<file path="config.mk">
export PLATFORM = asap7
export DESIGN_NAME = crc_param_engine_flat
export DESIGN_NICKNAME = d
export VERILOG_FILES = /design/src/rtl/crc_param_engine_if.sv /design/src/rtl/crc_param_engine.sv /design/src/flat_wrapper.sv
export SDC_FILE = /design/constraint.sdc
export NUM_CORES = 1
export LEC_CHECK = 0
export BUFFER_PORTS_ARGS = -buffer_cell BUFx2_ASAP7_75t_R
export CORE_ASPECT_RATIO = 1.4
export CORE_MARGIN = 1
export CORE_UTILIZATION = 58
export CORNER = WC
export CTS_BUF_LIST = BUFx8_ASAP7_75t_R
export DETAILED_ROUTE_END_ITERATION = 6
export PLACE_DENSITY = 0.8
export SYNTH_ARGS = -nofsm -noshare
export SYNTH_HDL_FRONTEND = slang
export SYNTH_SLANG_ARGS = --single-unit
</file>
<file path="constraint.sdc">
# times in ps, capacitances in fF
create_clock -name i_sys_clk -period 380 [get_ports i_sys_clk]
set_input_delay 76 -clock i_sys_clk [delete_from_list [all_inputs] [get_ports i_sys_clk]]
set_output_delay 76 -clock i_sys_clk [all_outputs]
set_load 5 [all_outputs]
</file>
<file path="src/rtl/crc_param_engine_if.sv">
// Word-stream handshake bundle between the frame builder, the CRC engine and the serialiser.
// The master modport drives words in; the slave modport is the engine side.
interface crc_param_engine_if #(
    parameter int DATA_W = 8,
    parameter int CRC_W  = 5
);
    logic              i_enable;
    logic              i_clear;
    logic [DATA_W-1:0] i_data;
    logic              i_data_valid;
    logic              i_last;
    logic              o_ready;
    logic              o_busy;
    logic [CRC_W-1:0]  o_crc_value;
    logic              o_crc_valid;

    modport master (
        output i_enable, i_clear, i_data, i_data_valid, i_last,
        input  o_ready, o_busy, o_crc_value, o_crc_valid
    );

    modport slave (
        input  i_enable, i_clear, i_data, i_data_valid, i_last,
        output o_ready, o_busy, o_crc_value, o_crc_valid
    );
endinterface

</file>
<file path="src/rtl/crc_param_engine.sv">
// Parametrised CRC engine folding BITS_PER_CYC bits of each accepted word per clock.
// Defaults reproduce the I3C HDR-DDR CRC5 (x^5+x^2+1, seed all-ones, MSB first).
module crc_param_engine #(
    parameter int               CRC_W        = 5,
    parameter logic [CRC_W-1:0] POLY         = 5'h05,
    parameter logic [CRC_W-1:0] INIT         = 5'h1F,
    parameter int               DATA_W       = 8,
    parameter int               BITS_PER_CYC = 1,
    parameter bit               MSB_FIRST    = 1'b1
) (
    input  logic               i_sys_clk,
    input  logic               i_sys_rst,
    crc_param_engine_if.slave  bus
);

    localparam int N     = DATA_W / BITS_PER_CYC;
    localparam int CNT_W = (N > 1) ? $clog2(N) : 1;
    localparam logic [CNT_W-1:0] LAST_CNT = CNT_W'(N - 1);

    generate
        if ((DATA_W % BITS_PER_CYC) != 0 || CRC_W < 2) begin : g_bad_params
            $error("crc_param_engine: BITS_PER_CYC must divide DATA_W and CRC_W must be >= 2");
        end
    endgenerate

    typedef enum logic [0:0] {
        ST_IDLE  = 1'b0,
        ST_SHIFT = 1'b1
    } state_t;

    state_t                  r_state;
    state_t                  w_next_state;
    logic [DATA_W-1:0]       r_word;
    logic [CRC_W-1:0]        r_crc;
    logic [CNT_W-1:0]        r_cnt;
    logic                    r_last;
    logic [CRC_W-1:0]        r_crc_value;
    logic                    r_crc_valid;

    logic                    w_accept;
    logic                    w_fold;
    logic                    w_final;
    logic [BITS_PER_CYC-1:0] w_chunk;
    logic [DATA_W-1:0]       w_word_next;
    logic [CRC_W-1:0]        w_crc_folded;

    // Serial CRC update; chunk[BITS_PER_CYC-1] is the bit processed first.
    function automatic logic [CRC_W-1:0] crc_fold(
        input logic [CRC_W-1:0]        crc_in,
        input logic [BITS_PER_CYC-1:0] chunk
    );
        logic [CRC_W-1:0] c;
        logic             fb;
        c = crc_in;
        for (int i = BITS_PER_CYC - 1; i >= 0; i--) begin
            fb = c[CRC_W-1] ^ chunk[i];
            c  = {c[CRC_W-2:0], 1'b0} ^ (fb ? POLY : {CRC_W{1'b0}});
        end
        return c;
    endfunction

    assign bus.o_ready     = (r_state == ST_IDLE) & bus.i_enable;
    assign bus.o_busy      = (r_state == ST_SHIFT);
    assign bus.o_crc_value = r_crc_value;
    assign bus.o_crc_valid = r_crc_valid;

    // Pick the next BITS_PER_CYC bits in processing order and advance the word register.
    always_comb begin
        w_chunk     = {BITS_PER_CYC{1'b0}};
        w_word_next = r_word;
        if (MSB_FIRST) begin
            w_chunk     = r_word[DATA_W-1 -: BITS_PER_CYC];
            w_word_next = r_word << BITS_PER_CYC;
        end else begin
            for (int i = 0; i < BITS_PER_CYC; i++) begin
                w_chunk[BITS_PER_CYC-1-i] = r_word[i];
            end
            w_word_next = r_word >> BITS_PER_CYC;
        end
    end

    assign w_crc_folded = crc_fold(r_crc, w_chunk);

    // Next-state and handshake qualifiers; clear overrides everything else.
    always_comb begin
        w_next_state = r_state;
        w_accept     = 1'b0;
        w_fold       = 1'b0;
        w_final      = 1'b0;
        case (r_state)
            ST_IDLE: begin
                w_accept = bus.i_data_valid & bus.i_enable & ~bus.i_clear;
                if (w_accept) begin
                    w_next_state = ST_SHIFT;
                end else begin
                    w_next_state = ST_IDLE;
                end
            end
            ST_SHIFT: begin
                w_fold  = bus.i_enable & ~bus.i_clear;
                w_final = w_fold & (r_cnt == LAST_CNT);
                if (w_final) begin
                    w_next_state = ST_IDLE;
                end else begin
                    w_next_state = ST_SHIFT;
                end
            end
            default: begin
                w_next_state = ST_IDLE;
            end
        endcase
        if (bus.i_clear) begin
            w_next_state = ST_IDLE;
        end else begin
            w_next_state = w_next_state;
        end
    end

    // State register.
    always_ff @(posedge i_sys_clk or posedge i_sys_rst) begin
        if (i_sys_rst) begin
            r_state <= ST_IDLE;
        end else begin
            r_state <= w_next_state;
        end
    end

    // Datapath: word latch, fold, counter and result publication.
    always_ff @(posedge i_sys_clk or posedge i_sys_rst) begin
        if (i_sys_rst) begin
            r_word      <= {DATA_W{1'b0}};
            r_crc       <= INIT;
            r_cnt       <= {CNT_W{1'b0}};
            r_last      <= 1'b0;
            r_crc_value <= {CRC_W{1'b0}};
            r_crc_valid <= 1'b0;
        end else begin
            r_crc_valid <= 1'b0;
            if (bus.i_clear) begin
                r_crc  <= INIT;
                r_cnt  <= {CNT_W{1'b0}};
                r_last <= 1'b0;
            end else if (w_accept) begin
                r_word <= bus.i_data;
                r_last <= bus.i_last;
                r_cnt  <= {CNT_W{1'b0}};
            end else if (w_fold) begin
                r_word <= w_word_next;
                if (w_final) begin
                    r_cnt <= {CNT_W{1'b0}};
                    if (r_last) begin
                        r_crc_value <= w_crc_folded;
                        r_crc_valid <= 1'b1;
                        r_crc       <= INIT;
                    end else begin
                        r_crc <= w_crc_folded;
                    end
                end else begin
                    r_cnt <= r_cnt + CNT_W'(1);
                    r_crc <= w_crc_folded;
                end
            end
        end
    end

endmodule

</file>
<file path="src/flat_wrapper.sv">
// flat-port wrapper written by rule: the top's interface ports become plain ports
module crc_param_engine_flat 
#(
    parameter int               CRC_W        = 5,
    parameter logic [CRC_W-1:0] POLY         = 5'h05,
    parameter logic [CRC_W-1:0] INIT         = 5'h1F,
    parameter int               DATA_W       = 8,
    parameter int               BITS_PER_CYC = 1,
    parameter bit               MSB_FIRST    = 1'b1
)
  (i_sys_clk, i_sys_rst, bus_i_enable, bus_i_clear, bus_i_data, bus_i_data_valid, bus_i_last, bus_o_ready, bus_o_busy, bus_o_crc_value, bus_o_crc_valid);
  crc_param_engine_if #(.DATA_W(DATA_W), .CRC_W(CRC_W)) bus_i ();
  input  logic i_sys_clk;
  input  logic i_sys_rst;
  input wire logic [$bits(bus_i.i_enable)-1:0] bus_i_enable;
  input wire logic [$bits(bus_i.i_clear)-1:0] bus_i_clear;
  input wire logic [$bits(bus_i.i_data)-1:0] bus_i_data;
  input wire logic [$bits(bus_i.i_data_valid)-1:0] bus_i_data_valid;
  input wire logic [$bits(bus_i.i_last)-1:0] bus_i_last;
  output wire logic [$bits(bus_i.o_ready)-1:0] bus_o_ready;
  output wire logic [$bits(bus_i.o_busy)-1:0] bus_o_busy;
  output wire logic [$bits(bus_i.o_crc_value)-1:0] bus_o_crc_value;
  output wire logic [$bits(bus_i.o_crc_valid)-1:0] bus_o_crc_valid;
  assign bus_i.i_enable = bus_i_enable;
  assign bus_i.i_clear = bus_i_clear;
  assign bus_i.i_data = bus_i_data;
  assign bus_i.i_data_valid = bus_i_data_valid;
  assign bus_i.i_last = bus_i_last;
  assign bus_o_ready = bus_i.o_ready;
  assign bus_o_busy = bus_i.o_busy;
  assign bus_o_crc_value = bus_i.o_crc_value;
  assign bus_o_crc_valid = bus_i.o_crc_valid;
  crc_param_engine #(.CRC_W(CRC_W), .POLY(POLY), .INIT(INIT), .DATA_W(DATA_W), .BITS_PER_CYC(BITS_PER_CYC), .MSB_FIRST(MSB_FIRST)) u_core (.i_sys_clk(i_sys_clk), .i_sys_rst(i_sys_rst), .bus(bus_i));
endmodule
</file>
<file path="asap7_excerpts/config.mk">
# From asap7/config.mk (excerpt)
# The design's config.mk overrides what is set with ?=.
export DONT_USE_CELLS          = *x1p*_ASAP7* *xp*_ASAP7*
export DONT_USE_CELLS          += SDF* ICG*
export PLACE_DENSITY ?= 0.60
export MIN_ROUTING_LAYER       ?= M2
export MIN_CLK_ROUTING_LAYER   ?= M4
export MAX_ROUTING_LAYER       ?= M7
</file>
<file path="asap7_excerpts/tech.lef">
# From asap7/lef/asap7_tech_1x_201209.lef (excerpt)
LAYER M1
  TYPE ROUTING ;
  DIRECTION VERTICAL ;
  PITCH 0.036 ;
  WIDTH 0.018 ;
END M1
LAYER M2
  TYPE ROUTING ;
  DIRECTION HORIZONTAL ;
  WIDTH 0.018 ;
  PITCH 0.045 0.036 ;
END M2
LAYER M3
  TYPE ROUTING ;
  DIRECTION VERTICAL ;
  PITCH 0.036 ;
  WIDTH 0.018 ;
END M3
LAYER M4
  TYPE ROUTING ;
  DIRECTION HORIZONTAL ;
  PITCH 0.048 ;
  WIDTH 0.024 ;
END M4
LAYER M5
  TYPE ROUTING ;
  DIRECTION VERTICAL ;
  PITCH 0.048 ;
  WIDTH 0.024 ;
END M5
LAYER M6
  TYPE ROUTING ;
  DIRECTION HORIZONTAL ;
  PITCH 0.064 ;
  WIDTH 0.032 ;
END M6
LAYER M7
  TYPE ROUTING ;
  DIRECTION VERTICAL ;
  PITCH 0.064 ;
  WIDTH 0.032 ;
  TYPE ROUTING ;
  DIRECTION VERTICAL ;
END M7
# From asap7/lef/asap7sc7p5t_28_R_1x_220121a.lef (excerpt)
SITE asap7sc7p5t
  CLASS CORE ;
  SIZE 0.054 BY 0.270 ;
END asap7sc7p5t
</file>
<file path="asap7_excerpts/setRC.tcl">
# From asap7/setRC.tcl (excerpt)
# kohm/um and fF/um, for estimates until the routed wires are extracted.
set_layer_rc -layer M2 -resistance 4.62311E-02 -capacitance 1.84542E-01
set_layer_rc -layer M3 -resistance 3.63251E-02 -capacitance 1.53955E-01
set_layer_rc -layer M4 -resistance 2.03083E-02 -capacitance 1.89434E-01
set_layer_rc -layer M5 -resistance 1.93005E-02 -capacitance 1.71593E-01
set_layer_rc -layer M6 -resistance 1.18619E-02 -capacitance 1.76146E-01
set_layer_rc -layer M7 -resistance 1.25311E-02 -capacitance 1.47030E-01
set_wire_rc -signal -resistance 3.23151E-02 -capacitance 1.73323E-01
set_wire_rc -clock -resistance 5.13971E-02 -capacitance 1.44549E-01
</file>
<file path="asap7_excerpts/cells.lib">
/* Parts of the Liberty data used for synthesis and timing (excerpt, values as in the source). It
   holds, for a selection of cell families, the type with the most instances after synthesis of the
   first run. Some cells of the worst setup path after synthesis of the first run are included. Some
   of that path's arcs have their delay table, with only the index points near the path's slews and
   loads. The other tables are samples, cut to their first index points. Units and nominal
   conditions, the same in each file, are given once. Other cells, attributes and tables are
   omitted. */
/* asap7/lib/NLDM/asap7sc7p5t_AO_RVT_SS_nldm_211120.lib.gz */
library (asap7sc7p5t_AO_RVT_SS_nldm_211120) {
  delay_model : table_lookup;
  capacitive_load_unit (1,ff);
  leakage_power_unit : "1pW";
  time_unit : "1ps";
  voltage_unit : "1V";
  nom_temperature : 100;
  nom_voltage : 0.63;
  operating_conditions (PVT_0P63V_100C) {
    process : 1;
    temperature : 100;
    voltage : 0.63;
  }
  power_lut_template (power_template_7x7_x1) {
    variable_1 : input_transition_time;
    variable_2 : total_output_net_capacitance;
  }
  cell (AO222x2_ASAP7_75t_R) {
    area : 0.17496;
    leakage_power () {
      value : 2685.17;
    }
    pin (Y) {
      direction : output;
      function : "(A1 * A2) + (B1 * B2) + (C1 * C2)";
      internal_power () {
        related_pin : "C2";
        when : "(!A1 * !A2 * !B1 * !B2 * C1)";
        rise_power (power_template_7x7_x1) {
          index_1 ("5, 10, 20");
          index_2 ("1.44, 2.88");
          values ( \
            "0.136558, 0.141314", \
            "0.135495, 0.140337", \
            "0.133027, 0.137702" \
          );
        }
      }
    }
    pin (A1) {
      direction : input;
      capacitance : 0.505873;
      rise_capacitance : 0.501948;
      fall_capacitance : 0.505873;
    }
    pin (A2) {
      direction : input;
      capacitance : 0.476042;
      rise_capacitance : 0.476042;
      fall_capacitance : 0.475;
    }
    pin (B1) {
      direction : input;
      capacitance : 0.502801;
      rise_capacitance : 0.49837;
      fall_capacitance : 0.502801;
    }
    pin (B2) {
      direction : input;
      capacitance : 0.460242;
      rise_capacitance : 0.460242;
      fall_capacitance : 0.458465;
    }
    pin (C1) {
      direction : input;
      capacitance : 0.547447;
      rise_capacitance : 0.547447;
      fall_capacitance : 0.546457;
    }
    pin (C2) {
      direction : input;
      capacitance : 0.504078;
      rise_capacitance : 0.504078;
      fall_capacitance : 0.498613;
    }
  }
}
/* asap7/lib/NLDM/asap7sc7p5t_INVBUF_RVT_SS_nldm_220122.lib.gz */
library (asap7sc7p5t_INVBUF_RVT_SS_nldm_211120) {
  lu_table_template (delay_template_7x7_x1) {
    variable_1 : input_net_transition;
    variable_2 : total_output_net_capacitance;
  }
  cell (BUFx6f_ASAP7_75t_R) {
    area : 0.1458;
    pin (Y) {
      direction : output;
      function : "A";
      timing () {
        related_pin : "A";
        timing_sense : positive_unate;
        timing_type : combinational;
        cell_fall (delay_template_7x7_x1) {
          index_1 ("10, 20, 40");
          index_2 ("5.76, 11.52, 23.04");
          values ( \
            "28.6431, 34.2268, 44.2316", \
            "32.1925, 37.8381, 47.8333", \
            "39.0962, 44.7122, 54.6717" \
          );
        }
      }
    }
    pin (A) {
      direction : input;
      capacitance : 1.11924;
      rise_capacitance : 1.11924;
      fall_capacitance : 1.11802;
    }
  }
  cell (INVx1_ASAP7_75t_R) {
    area : 0.04374;
    leakage_power () {
      value : 707.158;
    }
    pin (Y) {
      direction : output;
      function : "!A";
    }
    pin (A) {
      direction : input;
      capacitance : 0.578766;
      rise_capacitance : 0.578766;
      fall_capacitance : 0.578112;
    }
  }
}
/* asap7/lib/NLDM/asap7sc7p5t_OA_RVT_SS_nldm_211120.lib.gz */
library (asap7sc7p5t_OA_RVT_SS_nldm_211120) {
  lu_table_template (delay_template_7x7_x1) {
    variable_1 : input_net_transition;
    variable_2 : total_output_net_capacitance;
  }
  cell (OAI21x1_ASAP7_75t_R) {
    area : 0.11664;
    leakage_power () {
      value : 1909.21;
    }
    pin (Y) {
      direction : output;
      function : "(!A1 * !A2) + (!B)";
      timing () {
        related_pin : "A1";
        timing_sense : negative_unate;
        timing_type : combinational;
        cell_rise (delay_template_7x7_x1) {
          index_1 ("10, 20");
          index_2 ("0.72, 1.44, 2.88");
          values ( \
            "16.5229, 21.1769, 30.4519", \
            "19.5484, 24.2141, 33.5061" \
          );
        }
      }
    }
    pin (A1) {
      direction : input;
      capacitance : 1.02824;
      rise_capacitance : 1.02824;
      fall_capacitance : 1.01848;
    }
    pin (A2) {
      direction : input;
      capacitance : 0.874367;
      rise_capacitance : 0.874367;
      fall_capacitance : 0.872499;
    }
    pin (B) {
      direction : input;
      capacitance : 1.16756;
      rise_capacitance : 1.16664;
      fall_capacitance : 1.16756;
    }
  }
}
/* asap7/lib/NLDM/asap7sc7p5t_SEQ_RVT_SS_nldm_220123.lib */
library (asap7sc7p5t_SEQ_RVT_SS_nldm_220123) {
  lu_table_template (delay_template_7x7) {
    variable_1 : input_net_transition;
    variable_2 : total_output_net_capacitance;
  }
  power_lut_template (passive_power_template_7x1) {
    variable_1 : input_transition_time;
  }
  cell (DFFASRHQNx1_ASAP7_75t_R) {
    area : 0.37908;
    leakage_power () {
      value : 4004.39;
    }
    pin (QN) {
      direction : output;
      function : "IQN";
      timing () {
        related_pin : "CLK";
        timing_sense : non_unate;
        timing_type : rising_edge;
        cell_fall (delay_template_7x7) {
          index_1 ("5, 10, 20");
          index_2 ("2.88, 5.76, 11.52");
          values ( \
            "103.894, 124.444, 157.11", \
            "105.75, 126.286, 158.988", \
            "109.433, 129.978, 162.66" \
          );
        }
      }
    }
    pin (CLK) {
      direction : input;
      capacitance : 0.433982;
      rise_capacitance : 0.433982;
      fall_capacitance : 0.433396;
      internal_power () {
        when : "(!D * !RESETN * !SETN * !QN)";
        rise_power (passive_power_template_7x1) {
          index_1 ("5, 10");
          values ( \
            "0.212268, 0.210696" \
          );
        }
      }
    }
    pin (D) {
      direction : input;
      capacitance : 0.527811;
      rise_capacitance : 0.527811;
      fall_capacitance : 0.521693;
    }
    pin (RESETN) {
      direction : input;
      capacitance : 0.704025;
      rise_capacitance : 0.704025;
      fall_capacitance : 0.701066;
    }
    pin (SETN) {
      direction : input;
      capacitance : 1.02641;
      rise_capacitance : 1.02641;
      fall_capacitance : 1.0259;
    }
    ff (IQN,IQNN) {
      clear : "!SETN";
      clocked_on : "CLK";
      next_state : "!D";
      preset : "!RESETN";
    }
  }
}
/* asap7/lib/NLDM/asap7sc7p5t_SIMPLE_RVT_SS_nldm_211120.lib.gz */
library (asap7sc7p5t_SIMPLE_RVT_SS_nldm_211120) {
  lu_table_template (delay_template_7x7_x1) {
    variable_1 : input_net_transition;
    variable_2 : total_output_net_capacitance;
  }
  cell (AND3x1_ASAP7_75t_R) {
    area : 0.08748;
    leakage_power () {
      value : 1507.8;
    }
    pin (Y) {
      direction : output;
      function : "(A * B * C)";
      timing () {
        related_pin : "C";
        timing_sense : positive_unate;
        timing_type : combinational;
        cell_fall (delay_template_7x7_x1) {
          index_1 ("20, 40");
          index_2 ("0.72, 1.44, 2.88");
          values ( \
            "27.5578, 31.6213, 39.0076", \
            "34.0864, 38.1808, 45.5834" \
          );
        }
      }
    }
    pin (A) {
      direction : input;
      capacitance : 0.548668;
      rise_capacitance : 0.547046;
      fall_capacitance : 0.548668;
    }
    pin (B) {
      direction : input;
      capacitance : 0.511133;
      rise_capacitance : 0.511133;
      fall_capacitance : 0.501984;
    }
    pin (C) {
      direction : input;
      capacitance : 0.510343;
      rise_capacitance : 0.510343;
      fall_capacitance : 0.499426;
    }
  }
  cell (OR4x1_ASAP7_75t_R) {
    area : 0.10206;
    pin (Y) {
      direction : output;
      function : "(A) + (B) + (C) + (D)";
      timing () {
        related_pin : "A";
        timing_sense : positive_unate;
        timing_type : combinational;
        cell_fall (delay_template_7x7_x1) {
          index_1 ("40, 80, 160");
          index_2 ("0.72, 1.44");
          values ( \
            "57.2389, 63.5329", \
            "67.2633, 73.7112", \
            "81.4114, 87.9599" \
          );
        }
      }
    }
    pin (A) {
      direction : input;
      capacitance : 0.553988;
      rise_capacitance : 0.553988;
      fall_capacitance : 0.55117;
    }
    pin (B) {
      direction : input;
      capacitance : 0.50988;
      rise_capacitance : 0.503481;
      fall_capacitance : 0.50988;
    }
    pin (C) {
      direction : input;
      capacitance : 0.505853;
      rise_capacitance : 0.497947;
      fall_capacitance : 0.505853;
    }
    pin (D) {
      direction : input;
      capacitance : 0.524946;
      rise_capacitance : 0.515291;
      fall_capacitance : 0.524946;
    }
  }
}
</file>
* Yosys cells after proc, flatten, opt, wreduce, memory -nomap -nowiden
Cells that the tools add are included.
** Operators by class
- Add/subtract/negate cells :: 1
- Equal/unequal tests :: 2
- Muxes and demuxes :: 26
- Bitwise gates (word level) :: 10
- Reductions and logical operators :: 7
** Operator list (count)
- 5-bit two-way mux :: 5
- 8-bit two-way mux :: 2
- 3-bit two-way mux :: 5
- 1-bit two-way mux :: 13
- 2-bit nonzero test :: 3
- 1-bit bitwise AND :: 5
- 5-bit AND reduction :: 1
- 5-bit bitwise XOR :: 1
- 2-bit AND reduction :: 2
- 3-bit by 1-bit adder with 3-bit output, second input constant :: 1
- 3-bit equality test, second input constant :: 1
- 1-bit NOT :: 3
- 3-bit nonzero test :: 1
- 2-bit != test, second input constant :: 1
- 1-bit one-hot mux with 2 select lines :: 1
- 1-bit bitwise XOR :: 1
** Word-level totals
- Register bits :: 24
- Bits of input ports :: 14
- Output and inout bits :: 8
- Logic and storage cells :: 53

* Depth between registers and ports, before layout
Gate-level depths: netlist of the first run.
- Depth in word-level cells :: 8
- Mapped depth :: 5
- Mapped depth without buffers :: 4

* Worst setup path after synthesis of the first run
No wires, ideal clock.
- Kind :: flip-flop to flip-flop
- Start :: register u_core.r_cnt[0]
- End :: register u_core.r_crc[3]
- Library setup time :: 36.3 ps
- Data arrival time :: 319.2 ps
- Data required time :: 343.7 ps
- Slack :: 24.5 ps
- Stages on the path, launching flop included :: 6
- Buffers on the path :: 1
- Cell sequence :: DFFASRHQNx1 > OR4x1 > OR4x1 > BUFx6f > AND3x1 > OAI21x1
** On the way
- Word-level cells in the longest chain between the ends :: 7
** RTL lines
- from (decl) :: RTL line crc_param_engine.sv:35 : logic [CNT_W-1:0] r_cnt;
- from (signal assigned) :: RTL line crc_param_engine.sv:133 : r_cnt <= {CNT_W{1'b0}};
- from (signal assigned) :: RTL line crc_param_engine.sv:141 : r_cnt <= {CNT_W{1'b0}};
- from (signal assigned) :: RTL line crc_param_engine.sv:146 : r_cnt <= {CNT_W{1'b0}};
- 3-bit equality test :: RTL line crc_param_engine.sv:101 : w_final = w_fold & (r_cnt == LAST_CNT);
- 1-bit bitwise AND :: RTL line crc_param_engine.sv:101
- 1-bit two-way mux :: RTL line crc_param_engine.sv:90 : case (r_state)
- 5-bit two-way mux :: RTL line crc_param_engine.sv:149 : if (w_final) begin
- 5-bit two-way mux :: RTL line crc_param_engine.sv:147 : end else if (w_fold) begin
- 5-bit two-way mux :: RTL line crc_param_engine.sv:143 : end else if (w_accept) begin
- 5-bit two-way mux :: RTL line crc_param_engine.sv:139 : if (bus.i_clear) begin
- to (signal assigned) :: RTL line crc_param_engine.sv:156 : r_crc <= w_crc_folded;
- to (signal assigned) :: RTL line crc_param_engine.sv:160 : r_crc <= w_crc_folded;
- to (decl) :: RTL line crc_param_engine.sv:34 : logic [CRC_W-1:0] r_crc;
No other way between the ends. The select of a mux whose other input is x is not followed.
A chain may end at the register's enable or synchronous reset.

* Final worst setup path of the first run
- Start :: register u_core.r_cnt[2]
- End :: register u_core.r_crc[1]
Same word-level chain as after synthesis.

* Use of the excerpt's cells after synthesis of the first run
** Cells by type
- DFFASRHQNx1 :: count 24, area of all instances 9.098 sq um
- INVx1 :: count 19, area of all instances 0.831 sq um
- AND3x1 :: count 8, area of all instances 0.700 sq um
- AO222x2 :: count 7, area of all instances 1.225 sq um
- OAI21x1 :: count 6, area of all instances 0.700 sq um
- OR4x1 :: count 4, area of all instances 0.408 sq um
- BUFx6f :: count 1, area of all instances 0.146 sq um
- types not in the excerpt (17) :: count 38, area of all instances 3.966 sq um
- total :: count 107, area of all instances 17.073 sq um

* Slew, load and delay along the worst setup path after synthesis of the first run
No wires, ideal clock.
** Launch
- Kind :: flip-flop to flip-flop
- Launch clock arrival :: 0.0 ps
** Arc by arc
- DFFASRHQNx1 :: pins CLK -> QN, transitions rise -> fall, input slew 0.0 ps, fanout 5, load 3.13 fF, cell delay 103.8 ps
- OR4x1 :: pins A -> Y, transitions fall -> fall, input slew 62.5 ps, fanout 1, load 0.52 fF, cell delay 61.1 ps
- OR4x1 :: pins D -> Y, transitions fall -> fall, input slew 21.1 ps, fanout 2, load 1.62 fF, cell delay 67.5 ps
- BUFx6f :: pins A -> Y, transitions fall -> fall, input slew 32.8 ps, fanout 10, load 8.74 fF, cell delay 39.5 ps
- AND3x1 :: pins C -> Y, transitions fall -> fall, input slew 22.2 ps, fanout 1, load 1.02 fF, cell delay 30.0 ps
- OAI21x1 :: pins A1 -> Y, transitions fall -> rise, input slew 16.4 ps, fanout 1, load 0.53 fF, cell delay 17.2 ps
** At the end point
- Data arrival time :: 319.2 ps
- Data required time :: 343.7 ps
- Slack :: 24.5 ps

==> results of run 1 <==
## cell usage after synthesis
master,count,area (um2)
AND2x4_ASAP7_75t_R,5,0.729
OAI21x1_ASAP7_75t_R,6,0.700
INVx1_ASAP7_75t_R,19,0.831
AND3x1_ASAP7_75t_R,8,0.700
OR4x1_ASAP7_75t_R,4,0.408
AO22x1_ASAP7_75t_R,1,0.131
NOR2x1_ASAP7_75t_R,2,0.175
NAND2x1_ASAP7_75t_R,1,0.0875
INVx4_ASAP7_75t_R,1,0.0875
XNOR2x2_ASAP7_75t_R,2,0.321
AOI21x1_ASAP7_75t_R,5,0.583
BUFx2_ASAP7_75t_R,4,0.292
AO21x1_ASAP7_75t_R,2,0.175
OR3x1_ASAP7_75t_R,1,0.0875
XOR2x2_ASAP7_75t_R,1,0.160
AND2x2_ASAP7_75t_R,6,0.525
AO222x2_ASAP7_75t_R,7,1.22
OA211x2_ASAP7_75t_R,2,0.233
AND4x1_ASAP7_75t_R,1,0.102
TIEHIx1_ASAP7_75t_R,1,0.0437
DFFASRHQNx1_ASAP7_75t_R,24,9.10
INVx2_ASAP7_75t_R,2,0.117
BUFx6f_ASAP7_75t_R,1,0.146
OR5x1_ASAP7_75t_R,1,0.117
## layer usage
layer | up-vias | track usage
M1 | 432 | -
M2 | 607 | 0.134
M3 | 70 | 0.155
M4 | 13 | 0.0185
M5 | 0 | 0.0266
M6 | 0 | 0
M7 | - | 0
## power groups by stage
stage | logic, mW | clock network [mW] | registers (mW)
finish | 0.0208 | 0.0374 | 0.0540
global route | 0.0218 | 0.0392 | 0.0543
CTS | 0.0207 | 0.0377 | 0.0540
detailed placement | 0.0206 | 0 | 0.0550
global placement | 0.0202 | 0 | 0.0550
floorplan | 0.0162 | 0 | 0.0548
## layout by cell type, fill, tap and decap left out, drive strengths merged, types with 4 or more instances in the layout
master / n
AND2: 11
DFFASRHQN: 24
TIEHI: 24
OR4: 4
INV: 22
OAI21: 6
BUF: 29
AO222: 7
AOI21: 5
AND3: 8
## registers in the layout, indices dropped and copies added, names as in the netlist
signal                  cells
u_core.bus.o_busy           1
u_core.bus.o_crc_valid      1
u_core.bus.o_crc_value      5
u_core.r_cnt                3
u_core.r_crc                5
u_core.r_last               1
u_core.r_word               8
## area by class of cell
type | instances | area, um2
clock buffers | 3 | 0.525
fillers | 154 | 6.68
inverters | 22 | 1.04
multi-input cells | 55 | 6.46
flip-flops and latches | 24 | 9.10
well taps | 46 | 1.34
tie cells | 24 | 1.05
repair buffers | 26 | 1.98
## stage by stage
step                area [um2]  utilization
floorplan                 18.1            -
global placement          21.0        0.744
detailed placement        21.0        0.744
CTS                       21.5        0.763
global route              21.5        0.763
finish                    21.5        0.763
## worst min path at each step
stage                                           start                               endpoint  slack [ps]  cells after the start
final                                       i_sys_rst           u_core.r_word[5]$_DFFE_PP0P_          42                      2
after global routing                    bus_i_data[0]           u_core.r_word[0]$_DFFE_PP0P_          44                      2
after CTS                                   i_sys_rst           u_core.r_word[5]$_DFFE_PP0P_          42                      2
after detailed placement  u_core.r_crc[2]$_DFFE_PP1P_  u_core.bus.o_crc_value[3]$_DFFE_PP0P_          91                      1
after global placement    u_core.r_crc[0]$_DFFE_PP1P_  u_core.bus.o_crc_value[1]$_DFFE_PP0P_          87                      1
after floorplan           u_core.r_crc[2]$_DFFE_PP1P_  u_core.bus.o_crc_value[3]$_DFFE_PP0P_          84                      1
## logic make-up (layout without fill, tap and decap cells)
group | count (synthesis) | in the layout | synth area share
compound gates | 23 | 23 | 0.178
xor+xnor | 3 | 3 | 0.0282
buf+inv | 27 | 51 | 0.0863
flops | 24 | 24 | 0.533
other cells | 1 | 24 | 0.00256
simple gates | 29 | 29 | 0.172
## worst reg2reg max path, stage delays in order (launching register included)
cell and delay, ps:
DFFASRHQNx1_ASAP7_75t_R 105, OR4x1_ASAP7_75t_R 65, OR4x1_ASAP7_75t_R 60, BUFx3_ASAP7_75t_R 47
AND3x1_ASAP7_75t_R 40, OAI21x1_ASAP7_75t_R 19
==> run summary, run 1 <==
The distinct cell type count after synthesis was 24. The pin count of the biggest net entering global routing is 16, and the overall routed net length is 285 um. Total clock buffers created by CTS: 3. The highest metal layer carrying signal wires in the routed design is M5. Once detailed placement completed, the half-perimeter wirelength came to 224 um. The worst min-delay path class was in2async. The top-level port count came out at 22. The tools report the reg-to-reg endpoint as u_core.r_crc[1]$_DFFE_PP1P_. IR analysis of the VDD net gives a maximum drop of 3820 uV. The leakage power figure is 214 nW, and the number of standard cells in the final layout excluding fillers is 200.

Data on the critical path arrives at its endpoint at 400 ps. The run gives 46 as the number of violations reported at the end of detailed-routing iteration 0. Based on the critical path, the design can be clocked at up to 2.74 GHz. The source-to-sink clock delay at the later pin of the worst-skew pair was 63 ps. Counting I/O delays and the setup requirement, the final critical path takes 365 ps. Launching element type of the critical path: a flip-flop.

For the count of warnings emitted by yosys, the log shows 1. The die covers 55.4 um2. The synthesized design contains 24 register bits. Setup repair after global routing left no endpoint under its margin. In this run, placement finished with an instance count of 197. The post-route clock period utilization is 0.960, and the total via count after detailed routing is 1,122.

The logs give 0 for the remaining routing DRC violations and 0.0689 for the global router's overall resource usage. The detailed-route wire length per cell was 1.43 um. The tools report the clock share of power as 0.333. The depth of the worst register-to-register path was 5. The tools report the number of cells upsized or downsized after cts as 0. The final number of hold-violating endpoints was 0; the antenna diode instance count was 0. The tools report the maximum buffer depth of the clock tree as 2. The critical path runs through a total of 5 cells.

The net count of the finished layout is 170. The congestion estimate from routability-driven global placement came to 0.517. Summed over all nets, the switching power comes to 29.4 uW. Once detail routing completed, the nets flagged for antenna violations numbered 0. The worst max-slew margin expressed relative to the limit is 0.581, and the total internal power is 82.7 uW. The switching part of the total is 0.262, and the number of vias per cell is 5.61.

In this run the horizontal extent of the chip is 6.59 um. On the final layout, the worst hold slack is 41.8 ps. In this run the post-CTS setup repair buffer count came out at 0. The tools report the CTS H-tree depth as 1. The critical path goes through OR4x1, OR4x1, BUFx3, AND3x1, OAI21x1. The clock drives 24 sinks.

The reg2reg setup slack is 15 ps. The post-route clock skew was 2.27 ps; the final setup violation count was 0. The initial cell density of the core was 0.606.

The tools report the portion of total power attributed to sequential cells as 0.481. The number of hold buffers added after CTS was 0. The via count of the first global-routing pass was 1,121. The worst register-to-register path begins at u_core.r_cnt[2]$_DFFE_PP0P_. The stage delay of the slowest cell on the critical path works out to 105 ps.

The number of I/O port buffers works out to 21. The signed area change from the synthesized netlist to the final layout came out at 25.9%. TritonCTS built the clock tree. In this run the core area contains 23 standard-cell rows. The number of max-slew violations in the final report was 0; the cell area after technology mapping was 17.1 um2. Detailed routing placed a total of 29 um of wire on M4. The power density relative to cell area is 5230 nW/um2. The fraction of final layout cells with drive strength greater than 1 came out at 0.357. STA puts the critical path data required time at 415 ps. The run gives 156 um as the wire length on M3.

The gate family responsible for the most delay along the worst path is simple AND/OR/NAND/NOR gates. The register area share after synthesis was 0.533; the combinational share of power was 0.186. At the pin with the least slew margin, the transition time is 134 ps.

The flow ran to the end, and the final reports show no timing, DRC or antenna violations. The worst setup slack before clock tree synthesis was 17.9 ps; the number of max-capacitance violations reported was 0. Summing internal, switching and leakage power gives 112 uW.

In this run the worst setup path begins at u_core.r_cnt[2]$_DFFE_PP0P_. The critical path endpoint is u_core.r_crc[1]$_DFFE_PP1P_. Most prevalent standard cell on the critical path: OR4x1_ASAP7_75t_R.

For the final routed database, the setup TNS stands at 0 ps. In this run the clock root is driven by a BUFx8_ASAP7_75t_R. The die boundary height was 8.42 um. The detailed router put a total of 88 um of wire on M2. The aggregate global routing overflow came out at 0.

The length of the first detailed-routing pass in iterations came out at 4. The slowest stage of the critical path belongs to the cell DFFASRHQNx1_ASAP7_75t_R. STA classifies the critical path endpoint as a flip-flop. The tools report the global-route wire length before repair as 486 um. The total area inside the core boundary comes to 28.2 um2. Along the worst path, the maximum fanout reaches 11. The worst setup slack after layout is 15.2 ps, and the per-instance average area after synthesis is 0.160 um2. The tools report the cell count after synthesis as 107. The number of buffers and inverters on the critical path came out at 1.

Clock-pin slew was measured on the worst setup and hold paths at 23 ps. The type of the worst setup path is reg2reg.
(Power assumes the default switching activity.)
==> run 2: changes to the inputs <==
- CORE_ASPECT_RATIO: 1.4 -> 1.5
==> run 2 against run 1 <==
Worst setup slack better by 4.2 ps. Maximum frequency is 1.2% higher. Final cell count increased by 2.0%. Non-clock buffer count increased by 1. Critical path type is now reg2out. Largest power group unchanged.
==> run summary, run 2 (same netlist as run 1, synthesis figures left out) <==
The flow ran to the end, and the final reports show no timing, DRC or antenna violations. The largest register by flop count is u_core.r_word. The flip-flop count of the largest register after layout works out to 8 (unchanged). Cell at the slowest stage of the critical path: DFFASRHQNx1_ASAP7_75t_R.

The aggregate global routing overflow is 0 (unchanged). The area of the die was 55.6 um2 (+0.24%). Post-route clock skew: 2.56 ps (+0.297 ps). For the maximum clock frequency, the log shows 2.77 GHz (+1.2%). The layout net count came out at 171 (+0.59%).

Setup repair after global routing left no endpoint under its margin. The tools report the reg2reg setup slack as 20 ps (+5 ps). The tools report the total clock buffers created by CTS as 3 (unchanged). The top cell types in the final layout, fill and taps aside, are 25 x BUFx2_ASAP7_75t_R, 24 x DFFASRHQNx1_ASAP7_75t_R, 24 x TIEHIx1_ASAP7_75t_R. The total via count after detailed routing was 1,139 (+1.5%). The stage delay of the slowest cell on the critical path is 125 ps (+21 ps). The fraction of final layout cells with drive strength greater than 1 works out to 0.365 (+0.00824).

For the initial cell density of the core, the log shows 0.602 (-0.00374). The clock-pin slew of the registers on the worst-case setup and hold paths was 26 ps (+3 ps); the count of nets left with antenna violations after detail routing was 0 (unchanged). The remaining routing DRC violations is 0 (unchanged).

The run gives 26 (-43%) as the number of violations reported at the end of detailed-routing iteration 0. The number of filler instances in the final layout was 150 (-2.6%); the die boundary height was 8.64 um (+2.7%). The tools report the number of standard cells in the final layout excluding fillers as 204 (+2.0%). Worst reg2reg path startpoint: u_core.r_cnt[2]$_DFFE_PP0P_. The placed cell area is 21.1 um2 (+0.63%), and the source-to-sink clock delay at the later pin of the worst-skew pair is 64 ps (about the same). The signed area change from the synthesized netlist to the final layout was 27.1%; the post-cts hold buffer count was 0 (unchanged). For the number of max-capacitance violations reported, the log shows 0 (unchanged).

The type of the worst setup path is reg2out. STA classifies the critical path startpoint as a flip-flop. The CTS H-tree depth was 1 (unchanged). The tools report the number of cells upsized or downsized after cts as 0 (unchanged). The root buffer cell chosen for the clock tree is BUFx8_ASAP7_75t_R.

The number of sinks handled by clock tree synthesis was 24 (unchanged); the worst supply voltage drop on vdd was 2100 uV (-45%). Worst hold margin: 33.8 ps (-7.94 ps). In this run the worst hold path is classified as in2async. The worst path required time is 304 ps (-111 ps). Traced cell by cell, the critical path runs through AND2x2, BUFx2. The number of I/O port buffers is 21 (unchanged). The logs give 21.8 ps (+3.83 ps) for the worst setup slack before clock tree synthesis and 285 ps (-115 ps) for the data arrival time of the critical path.

The most common cell after layout, fill and taps aside is BUFx2_ASAP7_75t_R. The utilization after layout came out at 0.765 (+0.00249). The antenna diode instance count was 0 (unchanged). The number of vias per cell is 5.58 (-0.48%). The logs give 216 nW (+0.93%) for the leakage power figure and 2 (unchanged) for the maximum buffer depth of the clock tree.

The shortest period the worst path allows came out at 361 ps (-4.22 ps). Length of the first detailed-routing pass in iterations: 2 (-2). The pin count of the biggest net entering global routing was 15 (-1); the biggest fanout along the worst timing path was 7 (-4).

For the total number of placement rows, the log shows 24 (+4.3%). The x dimension of the die is 6.43 um (-2.4%). The overall routed net length was 284 um (-0.35%).

The final setup violation count was 0 (unchanged). The tools report the area inside the core boundary as 28.3 um2 (+0.62%). The power density relative to cell area was 5310 nW/um2 (+1.7%). The area of combinational cells with multiple inputs was 6.46 um2 (unchanged). The number of max-slew violations in the final report was 0 (unchanged). The detailed-route wire length per cell is 1.39 um (-2.3%), and the cell count after placement is 200 (+1.5%). The slew at the pin closest to its max-slew limit came out at 134 ps (-0.203 ps). TritonCTS built the clock tree. The via count of the first global-routing pass is 1,151 (+2.7%). The global router's overall resource usage is 0.0666 (-0.00228). Total non-filler cell area in the finished layout: 21.7 um2 (+0.95%). The final HPWL from detailed placement is 226 um (+0.71%). The power consumption came out at 115 uW (+2.6%). The post-CTS setup buffer count was 0 (unchanged); the post-route clock period utilization was 0.949 (-0.0111). The global-route wire length before repair was 489 um (+0.62%). Final RePlAce weighted congestion: 0.518 (+0.14%). Reg-to-reg endpoint: u_core.r_crc[1]$_DFFE_PP1P_. The worst setup slack after layout is 19.4 ps (+4.22 ps), and the depth of the worst register-to-register path is 5 (unchanged). The logs give 0 ps (unchanged) for the total negative slack and 0 (unchanged) for the final number of hold-violating endpoints.

The sort of element at the end of the critical path is a primary output. Top-level port count: 22 (unchanged). The logs give 0.582 (+0.000634) for the worst max-slew margin expressed relative to the limit and 9.10 um2 (unchanged) for the sequential standard cell area.
## run 2: cell count changes in the layout (fill, tap and decap cells not counted), sizes merged
cell and change:
BUF +1, INV +1
## run 2: cell type report
cell class / count / share of cell area
clock buffers: 3 / 0.0242
clock inverters: 1 / 0.00336
inverters: 22 / 0.0477
multi-input cells: 55 / 0.298
flip-flops and latches: 24 / 0.419
well taps: 48 / 0.0645
tie cells: 24 / 0.0484
repair buffers: 27 / 0.0948
## run 2: worst max path at each step
stage / from / slack, ps / endpoint
after floorplan: u_core.r_cnt[0]$_DFFE_PP0P_ / 25 / u_core.r_crc[3]$_DFFE_PP1P_
after global placement: u_core.r_cnt[2]$_DFFE_PP0P_ / 25 / u_core.r_crc[3]$_DFFE_PP1P_
after detailed placement: u_core.r_cnt[2]$_DFFE_PP0P_ / 22 / u_core.r_crc[1]$_DFFE_PP1P_
after CTS: u_core.bus.o_busy$_DFF_PP0_ / 18 / bus_o_ready
after global routing: u_core.bus.o_busy$_DFF_PP0_ / 11 / bus_o_ready
final: u_core.bus.o_busy$_DFF_PP0_ / 19 / bus_o_ready
## run 2: per-layer routing
metal / vias up / wire, um / global-route usage
M2: 614 / 97 / 0.127
M5: 0 / 9 / 0.0237
M7: - / 0 / 0
M1: 435 / - / -
M6: 0 / 0 / 0
M3: 79 / 152 / 0.148
M4: 11 / 25 / 0.0219
## run 2: critical path: cells and delay by family (launching register included)
kind                   cells  cell delay, ps
DFF                        1             125
and+or+nand+nor            1              52
buffers and inverters      1              42
## run 2: power by group
group	internal (mW)	switching, mW
registers	0.0518	0.00216
clock network	0.0219	0.0183
logic	0.00992	0.0110
total	0.0836	0.0314
==> run 3: changes to the inputs <==
==> constraint.sdc (replaced) <==
# times in ps, capacitances in fF
create_clock -name i_sys_clk -period 380 [get_ports i_sys_clk]
set_input_delay 57 -clock i_sys_clk [delete_from_list [all_inputs] [get_ports i_sys_clk]]
set_output_delay 57 -clock i_sys_clk [all_outputs]
set_load 5 [all_outputs]
==> run 3 against run 2 <==
Clock power barely moved. First-iteration DRC count is 23% higher. Critical path depth increased by 3. Sequential cell count stayed put. Via count up 0.53%. Final cell count stayed put. Combinational power about the same. Routed wire length rose by 1.1%. Total power about the same. Clock skew increased by 0.29 ps. Global-route usage about the same. Largest power group unchanged.
==> run summary, run 3 (same netlist as run 1, synthesis figures left out) <==
Worst path required time: 416 ps (+112 ps). The min-delay analysis places its worst path in the category in2async. The final RePlAce weighted congestion came out at 0.518 (about the same). Leaving out fill and tap cells, the most frequent cells in the layout are 25 x BUFx2_ASAP7_75t_R, 24 x DFFASRHQNx1_ASAP7_75t_R, 24 x TIEHIx1_ASAP7_75t_R.

The post-CTS setup buffer count was 0 (unchanged). The antenna diode instance count is 0 (unchanged), and the number of vias per cell is 5.61 (+0.53%). The signed area change from the synthesized netlist to the final layout was 26.9%; the power density relative to cell area was 5320 nW/um2 (+0.11%). The number of I/O port buffers is 21 (unchanged), and the final HPWL from detailed placement is 225 um (-0.35%). The layout net count was 171 (unchanged).

The post-route clock period utilization was 0.961 (+0.0119). The number of max-slew violations in the final report came out at 0 (unchanged). For the global router's overall resource usage, the log shows 0.0669 (+0.000269).

Walking the worst path, the cells encountered are OR4x1, OR4x1, BUFx3, AND3x1, OAI21x1. The run gives 83.6 uW (about the same) as the total internal power. Initial cell density of the core: 0.602 (unchanged). For the via count of the first global-routing pass, the log shows 1,179 (+2.4%). Largest register by flop count: u_core.r_word. The run finished with clean final reports. The clock share of power was 0.351 (+0.002); the switching power was 31.5 uW (about the same). The post-route clock skew is 2.85 ps (+0.286 ps), and the combinational share of power is 0.181 (about the same). The worst max-slew margin expressed relative to the limit came out at 0.575 (-0.00713). The most prevalent standard cell on the critical path was OR4x1_ASAP7_75t_R.

The final number of hold-violating endpoints was 0 (unchanged); the utilization after layout was 0.764 (-0.00103). The run gives 4 (+2) as the length of the first detailed-routing pass in iterations. Among all stages on the critical path, the largest delay is contributed by DFFASRHQNx1_ASAP7_75t_R. The type of the worst setup path was reg2reg. The CTS H-tree depth came out at 1 (unchanged). For the number of cells upsized or downsized after cts, the log shows 0 (unchanged).

Setup repair after global routing left no endpoint under its margin. The number of buffers and inverters on the critical path came out at 1 (unchanged). For the number of max-capacitance violations reported, the log shows 0 (unchanged). The launching element type of the critical path was a flip-flop.

The top-level port count is 22 (unchanged), and the area of the die is 55.6 um2 (unchanged). The tools report the maximum clock frequency as 2.74 GHz (-1.2%). The source-to-sink clock delay at the later pin of the worst-skew pair was 65 ps (about the same); the slew at the pin closest to its max-slew limit was 136 ps (+2.28 ps). The logs give 490 um (+0.20%) for the global-route wire length before repair and 0 (unchanged) for the aggregate global routing overflow.

The number of sinks handled by clock tree synthesis came out at 24 (unchanged). STA classifies the critical path endpoint as a flip-flop. Total negative slack: 0 ps (unchanged). The library cell used most frequently in the layout, excluding fill and tap cells, is BUFx2_ASAP7_75t_R. The run gives 0 (unchanged) as the final setup violation count. The logs give 0 (unchanged) for the count of nets left with antenna violations after detail routing and 216 nW (-0.33%) for the leakage power figure.

The run gives 0 (unchanged) as the remaining routing DRC violations. The tools report the data arrival time of the critical path as 402 ps (+117 ps). The maximum buffer depth of the clock tree was 2 (unchanged); the fraction of final layout cells with drive strength greater than 1 was 0.365 (unchanged). The total via count after detailed routing was 1,145 (+0.53%). On the critical path the largest part of the delay comes from simple AND/OR/NAND/NOR gates.

The overall routed net length is 287 um (+1.1%), and the shortest period the worst path allows is 365 ps (+4.53 ps). The tools report the number of filler instances in the final layout as 155 (+3.3%). The die boundary height was 8.64 um (unchanged); the area inside the core boundary was 28.3 um2 (unchanged). The clock-pin slew of the registers on the worst-case setup and hold paths was 25 ps (about the same); the post-cts hold buffer count was 0 (unchanged). The switching part of the total is 0.273 (about the same), and the detailed-route wire length per cell is 1.41 um (+1.1%).

The number of violations reported at the end of detailed-routing iteration 0 is 32 (+23%), and the stage delay of the slowest cell on the critical path is 106 ps (-20 ps). In this run the clock root is driven by a BUFx8_ASAP7_75t_R. The x dimension of the die works out to 6.43 um (unchanged). The pin count of the biggest net entering global routing came out at 15 (unchanged). TritonCTS built the clock tree. The total number of placement rows is 24 (unchanged), and the biggest fanout along the worst timing path is 11 (+4). The run gives 2530 uV (+20%) as the worst supply voltage drop on vdd. The tools report the portion of total power attributed to sequential cells as 0.468 (about the same). The flip-flop count of the largest register after layout works out to 8 (unchanged). The tools report the total clock buffers created by CTS as 3 (unchanged).
## run 3: cell count changes in the layout (fill, tap and decap cells not counted)
cell                change
BUFx5_ASAP7_75t_R       +1
BUFx6f_ASAP7_75t_R      -1
## run 3: worst reg2reg max path: stages, from the launching register on
cell                     delay, ps
DFFASRHQNx1_ASAP7_75t_R        106
OR4x1_ASAP7_75t_R               64
OR4x1_ASAP7_75t_R               59
BUFx3_ASAP7_75t_R               48
AND3x1_ASAP7_75t_R              39
OAI21x1_ASAP7_75t_R             20
## run 3: path summary, 6_finish.rpt
| kind | startpoint | to | slack [ps] | cells after the start |
|---|---|---|---|---|
| worst max-delay path | u_core.r_cnt[2]$_DFFE_PP0P_ | u_core.r_crc[1]$_DFFE_PP1P_ | 15 | 5 |
| worst min-delay path | i_sys_rst | u_core.r_cnt[2]$_DFFE_PP0P_ | 14 | 2 |
| worst max register to register | u_core.r_cnt[2]$_DFFE_PP0P_ | u_core.r_crc[1]$_DFFE_PP1P_ | 15 | 5 |
| worst min register to register | u_core.r_crc[0]$_DFFE_PP1P_ | u_core.bus.o_crc_value[1]$_DFFE_PP0P_ | 90 | 1 |
| max in group asynchronous | i_sys_rst | u_core.r_crc[4]$_DFFE_PP1P_ | 245 | 3 |
| min in group i_sys_clk | bus_i_data[0] | u_core.r_word[0]$_DFFE_PP0P_ | 24 | 2 |
## run 3: through the flow
| step | cells | cell area (um2) | hold slack [ps] | worst slack (ps) | total power [mW] |
|---|---|---|---|---|---|
| global route | 204 | 21.7 | 17.9 | 6.19 | 0.118 |
| floorplan | 130 | 18.1 | 68.6 | 24.5 | 0.0710 |
| global placement | 200 | 21.1 | 87.5 | 23.7 | 0.0752 |
| CTS | 204 | 21.7 | 16.9 | 16.7 | 0.115 |
| finish | 204 | 21.7 | 14.1 | 14.8 | 0.115 |
| detailed placement | 200 | 21.1 | 90.0 | 18.2 | 0.0756 |
## run 3: final cells by class
| type | count | area (um2) | share of cell area |
|---|---|---|---|
| timing repair buffer | 27 | 2.03 | 0.0935 |
| sequential | 24 | 9.10 | 0.420 |
| clock buffer | 3 | 0.525 | 0.0242 |
| inverter | 22 | 1.04 | 0.0478 |
| clock inverter | 1 | 0.0729 | 0.00336 |
| tie | 24 | 1.05 | 0.0485 |
| tap | 48 | 1.40 | 0.0646 |
| multi-input combinational | 55 | 6.46 | 0.298 |
## run 3: power groups by stage
| stage | Sequential, mW | Combinational (mW) | Clock (mW) |
|---|---|---|---|
| global placement | 0.0549 | 0.0203 | 0 |
| finish | 0.0539 | 0.0209 | 0.0405 |
| global route | 0.0542 | 0.0219 | 0.0421 |
| floorplan | 0.0548 | 0.0162 | 0 |
| detailed placement | 0.0550 | 0.0206 | 0 |
| CTS | 0.0540 | 0.0207 | 0.0405 |
## run 3: metal layers
layer | global-route usage | wire [um] | vias to the layer above | part of all wire
M1 | - | - | 435 | -
M2 | 0.121 | 91 | 624 | 0.32
M3 | 0.150 | 152 | 74 | 0.53
M4 | 0.0242 | 30 | 12 | 0.10
M5 | 0.0274 | 12 | 0 | 0.042
M6 | 0 | 0 | 0 | 0
M7 | 0 | 0 | - | 0
